$ cat src/rtl/zbt_port_arbiter.sv
// Two-port arbiter in front of a pipelined ZBT SRAM: display reads have fixed priority, decoder reads/writes fill spare slots.
// Optional starvation guard enabled by defining ZBT_ARB_STARVE_EN.
module zbt_port_arbiter #(
  parameter int ADDR_W   = 19,
  parameter int DATA_W   = 32,
  parameter int READ_LAT = 2,
  parameter int MAX_WAIT = 8
) (
  input  logic              clk,
  input  logic              resetn,
  input  logic              disp_req,
  input  logic [ADDR_W-1:0] disp_addr,
  output logic              disp_gnt,
  output logic              disp_rvalid,
  output logic [DATA_W-1:0] disp_rdata,
  input  logic              dec_req,
  input  logic              dec_we,
  input  logic [ADDR_W-1:0] dec_addr,
  input  logic [DATA_W-1:0] dec_wdata,
  output logic              dec_gnt,
  output logic              dec_rvalid,
  output logic [DATA_W-1:0] dec_rdata,
  output logic [ADDR_W-1:0] ZBT_addr,
  output logic              ZBT_we_n,
  output logic [DATA_W-1:0] ZBT_dataout,
  output logic              ZBT_oe,
  input  logic [DATA_W-1:0] ZBT_datain
);

  // state  | meaning
  // S_IDLE | previous slot unused
  // S_DISP | previous slot granted to the display
  // S_DEC  | previous slot granted to the decoder
  typedef enum logic [1:0] {S_IDLE, S_DISP, S_DEC} state_t;

  state_t            state;
  logic              force_slot;
  logic              tw0;
  logic [READ_LAT:1] tv_q, to_q, tw_q;
  logic [READ_LAT:0] tv, to, tw;
  logic [DATA_W-1:0] wd [READ_LAT];

`ifdef ZBT_ARB_STARVE_EN
  localparam int WW = $clog2(MAX_WAIT + 1);
  logic [WW-1:0] wait_cnt;

  assign force_slot = dec_req && (wait_cnt == WW'(MAX_WAIT));

  always_ff @(posedge clk or negedge resetn) begin
    if (!resetn)
      wait_cnt <= '0;
    else if (!dec_req || dec_gnt)
      wait_cnt <= '0;
    else if (wait_cnt != WW'(MAX_WAIT))
      wait_cnt <= wait_cnt + 1'b1;
  end
`else
  assign force_slot = 1'b0;
`endif

  assign disp_gnt = disp_req && !force_slot;
  assign dec_gnt  = dec_req && !disp_gnt;

  // The FSM state doubles as stage 0 of the tag pipeline (owner of the slot now on the pins).
  assign tv = {tv_q, state != S_IDLE};
  assign to = {to_q, state == S_DISP};
  assign tw = {tw_q, tw0};

  always_ff @(posedge clk or negedge resetn) begin
    if (!resetn) begin
      state       <= S_IDLE;
      tw0         <= 1'b0;
      tv_q        <= '0;
      to_q        <= '0;
      tw_q        <= '0;
      for (int k = 0; k < READ_LAT; k++) wd[k] <= '0;
      ZBT_addr    <= '0;
      ZBT_we_n    <= 1'b1;
      ZBT_oe      <= 1'b0;
      ZBT_dataout <= '0;
      disp_rvalid <= 1'b0;
      disp_rdata  <= '0;
      dec_rvalid  <= 1'b0;
      dec_rdata   <= '0;
    end else begin
      if (disp_gnt) begin
        state    <= S_DISP;
        ZBT_addr <= disp_addr;
      end else if (dec_gnt) begin
        state    <= S_DEC;
        ZBT_addr <= dec_addr;
      end else begin
        state    <= S_IDLE;
      end
      ZBT_we_n <= !(dec_gnt && dec_we);
      tw0      <= dec_gnt && dec_we;
      if (dec_gnt && dec_we) wd[0] <= dec_wdata;
      for (int k = 1; k < READ_LAT; k++) wd[k] <= wd[k-1];
      tv_q <= tv[READ_LAT-1:0];
      to_q <= to[READ_LAT-1:0];
      tw_q <= tw[READ_LAT-1:0];

      // Write data is driven in the cycle the SRAM expects it, READ_LAT after the address.
      ZBT_oe <= tv[READ_LAT-1] && tw[READ_LAT-1];
      if (tv[READ_LAT-1] && tw[READ_LAT-1]) ZBT_dataout <= wd[READ_LAT-1];

      disp_rvalid <= tv[READ_LAT] && to[READ_LAT] && !tw[READ_LAT];
      if (tv[READ_LAT] && to[READ_LAT] && !tw[READ_LAT]) disp_rdata <= ZBT_datain;
      dec_rvalid  <= tv[READ_LAT] && !to[READ_LAT] && !tw[READ_LAT];
      if (tv[READ_LAT] && !to[READ_LAT] && !tw[READ_LAT]) dec_rdata <= ZBT_datain;
    end
  end

endmodule

$ cat config.mk
export PLATFORM = asap7
export DESIGN_NAME = zbt_port_arbiter
export DESIGN_NICKNAME = d
export VERILOG_FILES = /design/src/rtl/zbt_port_arbiter.sv
export SDC_FILE = /design/constraint.sdc
export NUM_CORES = 1
export LEC_CHECK = 0
export BUFFER_PORTS_ARGS = -buffer_cell BUFx4_ASAP7_75t_R
export CORE_AREA = 2 2 16.8 17
export CORNER = BC
export CTS_BUF_LIST = BUFx8_ASAP7_75t_R
export DETAILED_ROUTE_END_ITERATION = 8
export DIE_AREA = 0 0 18.8 19
export GPL_ROUTABILITY_DRIVEN = 0
export GPL_TIMING_DRIVEN = 0
export PLACE_DENSITY = 0.78
export SLEW_MARGIN = 15
export SYNTH_ARGS = -nofsm -noshare
export SYNTH_HDL_FRONTEND = slang
export SYNTH_SLANG_ARGS = --single-unit
$ cat constraint.sdc
# times in ps, capacitances in fF
create_clock -name clk -period 190 [get_ports clk]
set_input_delay 0 -clock clk [delete_from_list [all_inputs] [get_ports clk]]
set_output_delay 0 -clock clk [all_outputs]
set_load 1 [all_outputs]
* Word-level counts from Yosys, hierarchy flattened
Index checks and enable logic that the tools add are counted.
Cells by class: $add $sub $neg 0, multipliers 0, div/mod/pow operators 0, $lt $le $gt $ge 0, equality and inequality tests 1, shift operators 0, muxes and demuxes 4, bitwise operators 0, reductions and logical operators 13
Operator list (count):
- $mux W19 | 2
- $logic_and A1 B1 Y1 | 7
- $logic_not A1 Y1 | 4
- $mux W2 | 2
- $reduce_bool A2 Y1 | 2
- $eq A2 B1 Y1 const B | 1
Storage, ports and cells: register bits after elaboration 192, latch bits 0, RAM bits 0, ROM bits 0, input bits 107, output and inout port bits 121, word-level logic and storage cells 33, memories kept 0

* Longest topological paths before layout
Gate-level depths: netlist of the first run.
depth after elaboration 4, mapped depth 5, gate-level depth less buffers 3

* Worst setup path after synthesis of the first run
No wires, ideal clock.
path type register to register, from register tv_q[2] in the netlist's numbering, to register disp_rdata[10], library setup time 14.6 ps, data arrival time 129.1 ps, data required time 175.4 ps, setup slack 46.2 ps, cell stages (with the launch flop) 5, buffers on the path 1, clock period less this slack 143.8 ps, cell sequence DFFASRHQNx1 > INVx2 > AND3x4 > BUFx3 > OA21x2
On the way: longest elaborated chain between the ends 2
RTL lines:
- start, declared | line 39 | logic [READ_LAT:1] tv_q, to_q, tw_q;
- start signal, assigned | line 99 | tv_q <= tv[READ_LAT-1:0];
- $logic_and A1 B1 Y1 (2 in series) | line 108 | if (tv[READ_LAT] && to[READ_LAT] && !tw[READ_LAT]) disp_rdata <= ZBT_datain;
- end signal, assigned | line 108
- end, declared | line 15 | output logic [DATA_W-1:0] disp_rdata,
Every way passes these cells. A chain may end at the register's enable or synchronous reset.

* Final worst setup path of the first run
from register tv_q[2] in the netlist's numbering, to register dec_rdata[1]
On the way: longest elaborated chain between the ends 2
RTL lines:
- $logic_and A1 B1 Y1 (2 in series) | line 110 | if (tv[READ_LAT] && !to[READ_LAT] && !tw[READ_LAT]) dec_rdata <= ZBT_datain;
- end signal, assigned | line 110
- end, declared | line 22 | output logic [DATA_W-1:0] dec_rdata,
Every way passes these cells.

==> summary.txt, run 1 <==
outcome = complete, but fails checks
failing checks = hold timing
routed length on M3 = 1.49 mm
Residual DRC = 0
leakage = 86.2 nW
R2R cell count = 5
number of synthesized register bits = 192
first-pass GRT wire length = 4.55 mm
worst relative slew slack = 47.2%
total CTS buffers = 17
core area = 215 um^2
Worst-path clk slew = 16 ps
crit start category = register
Levels on crit path = 5
TritonCTS Sinks = 192
VDD IR max = 8.40 mV
Tcrit/Tclk final = 89.8%
adder and majority gate portion of the synthesized area = 0%
PostCTS Resize Cnt = 0
M4 WL = 447 um
Final min period = 171 ps
Cell Area, Placed = 153 um^2
DR vias = 9395
drt wl/cell = 1.91 um
crit end category = register
compound-cell area share of the yosys netlist = 12.3%
DR pass1 iterations = 4
Setup Crit Path Kind = reg -> reg
Worst R2R Setup Slack = 19 ps
synth unique cells = 21
Register Area = 72.8 um^2
Setup TNS = 0 ps
# IOs = 228
H-Tree Depth = 4
Global Route Usage Sum = 9.85%
fillers = 921
RSZ-0062 raised after global routing = false
vias in the first global route = 8820
wl on M2 = 915 um
cell mode on critical path = BUFx2
fin area = 177 um^2
Hold WS = -3.98 ps
arrival time at the worst endpoint = 207 ps
worst setup path end = dec_rdata[1]$_DFFE_PN0P_
chip height = 19 um
Setup Viol. Count Final = 0
row cnt = 54
clock skew = 3.61 ps
delay of the slowest critical-path stage = 61 ps
synthesized area per cell = 0.157 um^2
Die Span X = 18.8 um
Final Max Slew Viols = 0
Worst R2R End = dec_rdata[1]$_DFFE_PN0P_
fin nets = 1538
DRT iter0 DRCs = 244
worst-path maximum fanout = 10
largest net degree at the start of global routing = 81
Layout Utilization = 82.5%
maxcap violations = 0
area growth from synthesis to layout = 51.0%
Post-Synthesis Cells = 748
Via density = 6.05
dpl hpwl = 2.08 mm
Max Fclk = 5860 MHz
share of cells above drive strength 1 = 48.3%
RR Startpoint = tv_q[2]$_DFF_PN0_
CP required = 226 ps
Multi-input gate area = 33.0 um^2
simple-gate share of the synthesized area = 15.8%
CTS tree = done
antenna-violating nets left = 0
delay-heaviest family, CP = buffers and inverters
Port Buffers = 226
final wirelength = 2.97 mm
Worst Max-Slew Pin Slew = 169 ps
Die ar. = 357 um^2
post-synthesis sequential area ratio = 62.0%
CP startpoint = tv_q[2]$_DFF_PN0_
Clock Latency Late Sink = 49 ps
grt ovf = 0
Critical Path, Cell by Cell = INVx2 > BUFx2 > AND4x1 > BUFx2 > AO21x1
Max stage delay cell, worst path = DFFASRHQNx1
worst min path class = in -> async
Longest Clk Path Bufs = 2
largest family of logic cells by synthesized area = simple AND/OR/NAND/NOR gates
final hold violation count = 4
Synth Cell Area = 117 um^2
CP bufs+invs = 3
Ys Warns = 1
cell area power density = 22300 nW/um^2
initial core utilization = 54.6%
diode count = 0
xor and xnor area share after synthesis = 0%
Root Driver = BUFx8
-- where the power goes --
group | leakage [nW] | internal, mW | total (mW) | switching, mW
registers | 22.4 | 1.58 | 1.66 | 0.0887
clock network | 4.16 | 0.485 | 1.14 | 0.650
logic | 59.6 | 0.677 | 1.15 | 0.475
total | 86.2 | 2.74 | 3.95 | 1.21
-- cells in the final DEF (no fill, tap or decap), types with 2 or more instances in the layout --
master	count
CKINVDCx6p67	5
AO21x2	29
BUFx2	281
DFFASRHQNx1	192
CKINVDCx8	5
AND4x1	64
AO21x1	35
TIEHIx1	192
INVx3	3
BUFx8	17
BUFx3	13
INVx1	159
OR3x1	19
NAND2x1	33
BUFx16f	2
OR4x1	32
OA21x2	83
AND2x2	21
BUFx6f	3
INVx2	2
INVx4	2
NOR2x1	20
BUFx4	225
BUFx4f	2
-- how the worst min path moves through the flow --
stage	endpoint	slack [ps]	cells after the start
2_1_floorplan	ZBT_we_n$_DFF_PN1_	-26	0
3_3_place_gp	state[0]$_DFF_PN0_	10	1
3_5_place_dp	state[0]$_DFF_PN0_	9	1
4_1_cts	wd[50]$_DFFE_PN0P_	0.03	5
5_1_grt	wd[52]$_DFFE_PN0P_	0.03	5
6_report	disp_rdata[12]$_DFFE_PN0P_	-4	5
-- cells in the mapped netlist (all sizes together) --
| master | count | area share, % |
|---|---|---|
| BUF | 54 | 3.8 |
| AND4 | 64 | 5.6 |
| AND2 | 21 | 1.6 |
| TIEHI | 1 | 0.037 |
| DFFASRHQN | 192 | 62 |
| AO21 | 64 | 5.1 |
| NOR2 | 20 | 1.5 |
| OR3 | 20 | 1.5 |
| NAND2 | 33 | 2.5 |
| OA21 | 83 | 7.2 |
| AND3 | 1 | 0.17 |
| INV | 162 | 6.1 |
| OR4 | 32 | 2.8 |
| NAND3 | 1 | 0.25 |
-- worst reg2reg max path, delay by kind of cell, from the launching register on --
kind,cells,stage delay [ps]
flip-flops,1,61
AND/OR/NAND/NOR,1,25
AO/OA/AOI/OAI,1,11
buffers and inverters,3,62
-- cells by family (layout without fill, tap and decap cells) --
group	count (synthesis)	after routing
DFF	192	192
buffers and inverters	216	721
and+or+nand+nor	192	192
AOI/OAI and AO/OA	147	147
other	1	192
-- state kept, by name, indices dropped and copies added (netlist names) --
name         cells
tw_q             2
dec_rvalid       1
disp_rdata      32
tw0              1
ZBT_dataout     32
ZBT_oe           1
dec_rdata       32
ZBT_addr        19
state            2
tv_q             2
to_q             2
wd              64
ZBT_we_n         1
disp_rvalid      1
-- stage by stage --
stage	total power, mW	setup WS (ps)	cells
after floorplan	2.24	46.2	939
after global placement	2.71	-12.0	1273
after detailed placement	2.72	29.1	1275
after CTS	3.95	21.5	1535
after global routing	4.06	16.3	1552
final	3.95	19.4	1552
-- routing by layer --
metal / vias to the layer above / global-route usage, % / part of all wire, %
M5: 0 / 2.99 / 4.1
M4: 127 / 4.80 / 15
M2: 4946 / 20.0 / 31
M7: - / 0 / 0
M6: 0 / 0 / 0
M3: 750 / 20.6 / 50
M1: 3572 / - / -
-- area by class of cell --
class                           count  share of cell area (%)
Buffer                             54                    2.50
Clock buffer                       17                    1.68
Inverter                          162                    4.03
Sequential cell                   192                    41.1
Clock inverter                     15                    2.13
Multi-Input combinational cell    339                    18.6
Tie cell                          192                    4.74
Tap cell                          108                    1.78
Timing Repair Buffer              473                    23.5
-- repair_timing --
action / in CTS / in global routing
setup buffers: 0 / 0
hold buffers: 228 / 17
endpoints found under the hold margin: 214 / 17
No activity file was read; power rests on OpenSTA's default activity.
==> run 2: changes to the inputs <==
- CORE_AREA: 2 2 16.8 17 -> 2 2 16.6 16.8
- DIE_AREA: 0 0 18.8 19 -> 0 0 18.6 18.8
- PLACE_DENSITY: 0.78 -> 0.8
==> summary.txt, run 2 (same netlist as run 1, synthesis figures left out) <==
outcome = finished clean
Worst Hold Launch = dec_wdata[20]
diode count = 0
post-place setup slack = 30.6 ps
Longest Clk Path Bufs = 2
area growth from synthesis to layout = 50.5%
crit end category = register
Max Fclk = 5910 MHz
Hold WS = 0.986 ps
H-Tree Depth = 4
DR vias = 9640
first-pass GRT wire length = 4.88 mm
Global Route Usage Sum = 10.9%
worst-path maximum fanout = 10
Worst-path clk slew = 20 ps
Port Buffers = 226
worst relative slew slack = 46.7%
most common cell after layout, fill and taps aside = BUFx2
fin area = 177 um^2
Worst Max-Slew Pin Slew = 170 ps
core area = 212 um^2
share of cells above drive strength 1 = 48.2%
PostCTS Resize Cnt = 0
RSZ-0062 raised after global routing = false
Largest Register = wd
leakage = 85.8 nW
drt wl/cell = 2.05 um
chip height = 18.8 um
DRT iter0 DRCs = 188
RR Startpoint = tv_q[2]$_DFF_PN0_
crit start category = register
CTS tree = done
Setup Viol. Count Final = 0
Tcrit/Tclk final = 89.0%
Setup TNS = 0 ps
cell area power density = 22300 nW/um^2
Root Driver = BUFx8
fin nets = 1534
Clock Latency Late Sink = 52 ps
DR pass1 iterations = 4
Pwr Total = 3.94 mW
# hold bufs at CTS = 227
total CTS buffers = 17
grt ovf = 0
maxcap violations = 0
Final Max Slew Viols = 0
antenna-violating nets left = 0
CP startpoint = tv_q[2]$_DFF_PN0_
Largest register FFs = 64
post-route worst setup slack = 20.8 ps
Cell Area, Placed = 153 um^2
dpl hpwl = 2.10 mm
Final min period = 169 ps
Die ar. = 350 um^2
initial core utilization = 55.4%
Die Span X = 18.6 um
arrival time at the worst endpoint = 206 ps
# IOs = 228
final wirelength = 3.18 mm
Setup Crit Path Kind = reg -> reg
CP required = 227 ps
final hold violation count = 0
largest net degree at the start of global routing = 76
Residual DRC = 0
Via density = 6.23
most frequent cells in the layout = BUFx2, BUFx4, DFFASRHQNx1, TIEHIx1, INVx1
setup bufs post-CTS = 0
row cnt = 54
VDD IR max = 9.68 mV
TritonCTS Sinks = 192
vias in the first global route = 9137
clock skew = 4.40 ps
worst min path class = in -> reg
## run 2: cell types whose count changed in the layout (fill, tap and decap cells not counted), sizes merged
cell,change
BUF,-4
CKINVDC,-1
INV,+1
## run 2: path summary, 6_finish.rpt
path,to,slack [ps],depth (start not counted)
worst min register to register,to_q[2]$_DFF_PN0_,30,1
max in group asynchronous,ZBT_we_n$_DFF_PN1_,60,7
min in group asynchronous,dec_rdata[8]$_DFFE_PN0P_,6,6
worst max-delay path,dec_rdata[1]$_DFFE_PN0P_,21,5
worst min-delay path,wd[52]$_DFFE_PN0P_,1,5
worst max register to register,dec_rdata[1]$_DFFE_PN0P_,21,5
## run 2: through the flow
stage | util, % | cells
after floorplan | - | 939
after global placement | 71.8 | 1273
after detailed placement | 72.1 | 1275
after CTS | 83.0 | 1534
after global routing | 83.5 | 1548
final | 83.5 | 1548
## run 2: cell type report
type | count | area (um^2)
Sequential cell | 192 | 72.8
Timing Repair Buffer | 469 | 41.3
Fill cell | 808 | 35.0
Multi-Input combinational cell | 339 | 33.0
Tie cell | 192 | 8.40
Inverter | 162 | 7.14
Buffer | 54 | 4.43
Clock inverter | 15 | 3.56
Tap cell | 108 | 3.15
Clock buffer | 17 | 2.97
## run 2: routing by layer
layer / GRT usage (%) / up-vias / routed length (um)
M6: 0 / 0 / 0
M2: 20.8 / 5067 / 901
M7: 0 / - / 0
M1: - / 3564 / -
M5: 2.88 / 2 / 131
M4: 5.90 / 136 / 500
M3: 23.8 / 871 / 1650
## run 2: power breakdown
part / internal [mW] / switching (mW)
Combinational: 0.675 / 0.486
Clock: 0.477 / 0.637
Sequential: 1.58 / 0.0909
## run 2: worst max-delay path, stage by stage, from the launching register on
cell	delay [ps]
DFFASRHQNx1	60
INVx2	20
BUFx2	27
AND4x1	24
BUFx2	13
AO21x1	10
==> run 3: changes to the inputs <==
- CORE_AREA: 2 2 16.6 16.8 -> 2 2 17.5 17.7
- DIE_AREA: 0 0 18.6 18.8 -> 0 0 19.5 19.7
- PLACE_DENSITY: 0.8 -> 0.75
- RECOVER_POWER: unset -> 50
- clock period: 190 -> 150 ps (I/O delays scaled with it)
==> summary.txt, run 3 (same netlist as run 1, synthesis figures left out) <==
RSZ-0062 raised after global routing = true
core area = 238 um^2
GR Util M3 = 19.0%
outcome = complete, but fails checks
delay of the slowest critical-path stage = 52 ps
worst relative slew slack = 16.3%
row cnt = 57
Clock Latency Late Sink = 50 ps
DR vias = 9432
Worst Max-Slew Pin Slew = 268 ps
crit end category = register
most frequent cells in the layout = BUFx2, BUFx4, DFFASRHQNx1, TIEHIx1, INVx1
Longest Clk Path Bufs = 2
first-pass GRT wire length = 4.59 mm
Critical Path, Cell by Cell = INVx2 > BUFx2 > AND4x1 > AO21x2
worst min path class = in -> reg
delay-heaviest family, CP = flip-flops
final wirelength = 2.99 mm
Setup TNS = -0.0203 ps
Final Max Slew Viols = 0
Final min period = 150 ps
M4 WL = 440 um
Cells after DPL = 1281
area growth from synthesis to layout = 50.8%
Setup Crit Path Kind = reg -> reg
wl on M2 = 971 um
initial core utilization = 49.4%
clock skew = 4.79 ps
DR pass1 iterations = 4
Tcrit/Tclk final = 100%
Setup Viol. Count Final = 1
most common cell after layout, fill and taps aside = BUFx2
Max stage delay cell, worst path = DFFASRHQNx1
Max Fclk = 6670 MHz
failing checks = setup timing
cell area power density = 28000 nW/um^2
leakage = 86.3 nW
Largest register FFs = 64
CP required = 186 ps
final hold violation count = 0
gr busiest metal = M3
# IOs = 228
fin cells = 1559
routed length on M3 = 1.48 mm
VDD IR max = 10.9 mV
Die Span X = 19.5 um
Global Route M2 Usage = 18.6%
Hold WS = 2.28 ps
Die ar. = 384 um^2
H-Tree Depth = 4
TritonCTS Sinks = 192
Root Driver = BUFx8
fin nets = 1539
CP bufs+invs = 2
share of cells above drive strength 1 = 48.3%
post-place setup slack = -9.47 ps
grt ovf = 0
crit start category = register
Port Buffers = 226
antenna-violating nets left = 0
M4 usage = 5.20%
largest net degree at the start of global routing = 80
arrival time at the worst endpoint = 186 ps
DRT iter0 DRCs = 180
total CTS buffers = 17
dpl hpwl = 2.08 mm
worst-path maximum fanout = 10
chip height = 19.7 um
CTS tree = done
post-route worst setup slack = -0.0203 ps
Via density = 6.05
drt wl/cell = 1.92 um
Worst-path clk slew = 15 ps
vias in the first global route = 8672
Largest Register = wd
Residual DRC = 0
maxcap violations = 0
diode count = 0
Global Route Usage Sum = 9.16%
==> run 3: path summary, 6_finish.rpt <==
check | to | slack, ps | cells past startpoint | from
max | dec_rdata[11]$_DFFE_PN0P_ | -0.02 | 4 | tv_q[2]$_DFF_PN0_
min | wd[38]$_DFFE_PN0P_ | 2 | 5 | dec_wdata[6]
max reg2reg | dec_rdata[11]$_DFFE_PN0P_ | -0.02 | 4 | tv_q[2]$_DFF_PN0_
min reg2reg | to_q[2]$_DFF_PN0_ | 29 | 1 | to_q[1]$_DFF_PN0_
max in group asynchronous | ZBT_we_n$_DFF_PN1_ | 12 | 6 | resetn
min in group asynchronous | disp_rdata[12]$_DFFE_PN0P_ | 33 | 6 | resetn
==> run 3: area by class of cell <==
class / instances / area, um^2
Buffer: 54 / 4.72
Inverter: 162 / 7.17
Clock inverter: 15 / 3.27
Clock buffer: 17 / 2.97
Fill cell: 1094 / 60.6
Timing Repair Buffer: 473 / 41.3
Multi-Input combinational cell: 340 / 33.1
Sequential cell: 192 / 72.8
Tap cell: 114 / 3.32
Tie cell: 192 / 8.40
==> run 3: timing repair <==
item / CTS / global route
endpoints found under the setup margin: 77 / 73
pin swaps: 0 / 2
gates cloned: 0 / 4
setup buffers: 2 / 0
resized for setup: 2 / 14
hold endpoints to repair: 182 / 13
hold buffers: 228 / 12
==> run 3: layer usage <==
layer  part of all wire [%]  up-vias
M1                        -     3576
M2                       32     4990
M3                       49      734
M4                       15      132
M5                      3.5        0
M6                        0        0
M7                        0        -
==> run 3: where the power goes <==
group,switching [mW],internal [mW],total [mW]
clock network,0.790,0.600,1.39
logic,0.607,0.859,1.47
registers,0.108,2.00,2.11
==> run 3: metrics by stage <==
step | util [%] | cell area, um^2 | power, mW
after CTS | 74.1 | 176 | 4.97
after global routing | 74.5 | 177 | 5.12
after global placement | 64.0 | 152 | 3.43
final | 74.5 | 177 | 4.96
after detailed placement | 64.3 | 153 | 3.44
after floorplan | - | 126 | 2.83
==> run 3: tightest hold or removal path, cell delays in order <==
cell and delay [ps]:
BUFx2 10, BUFx4 17, BUFx2 12, AND4x1 12
AO21x1 12
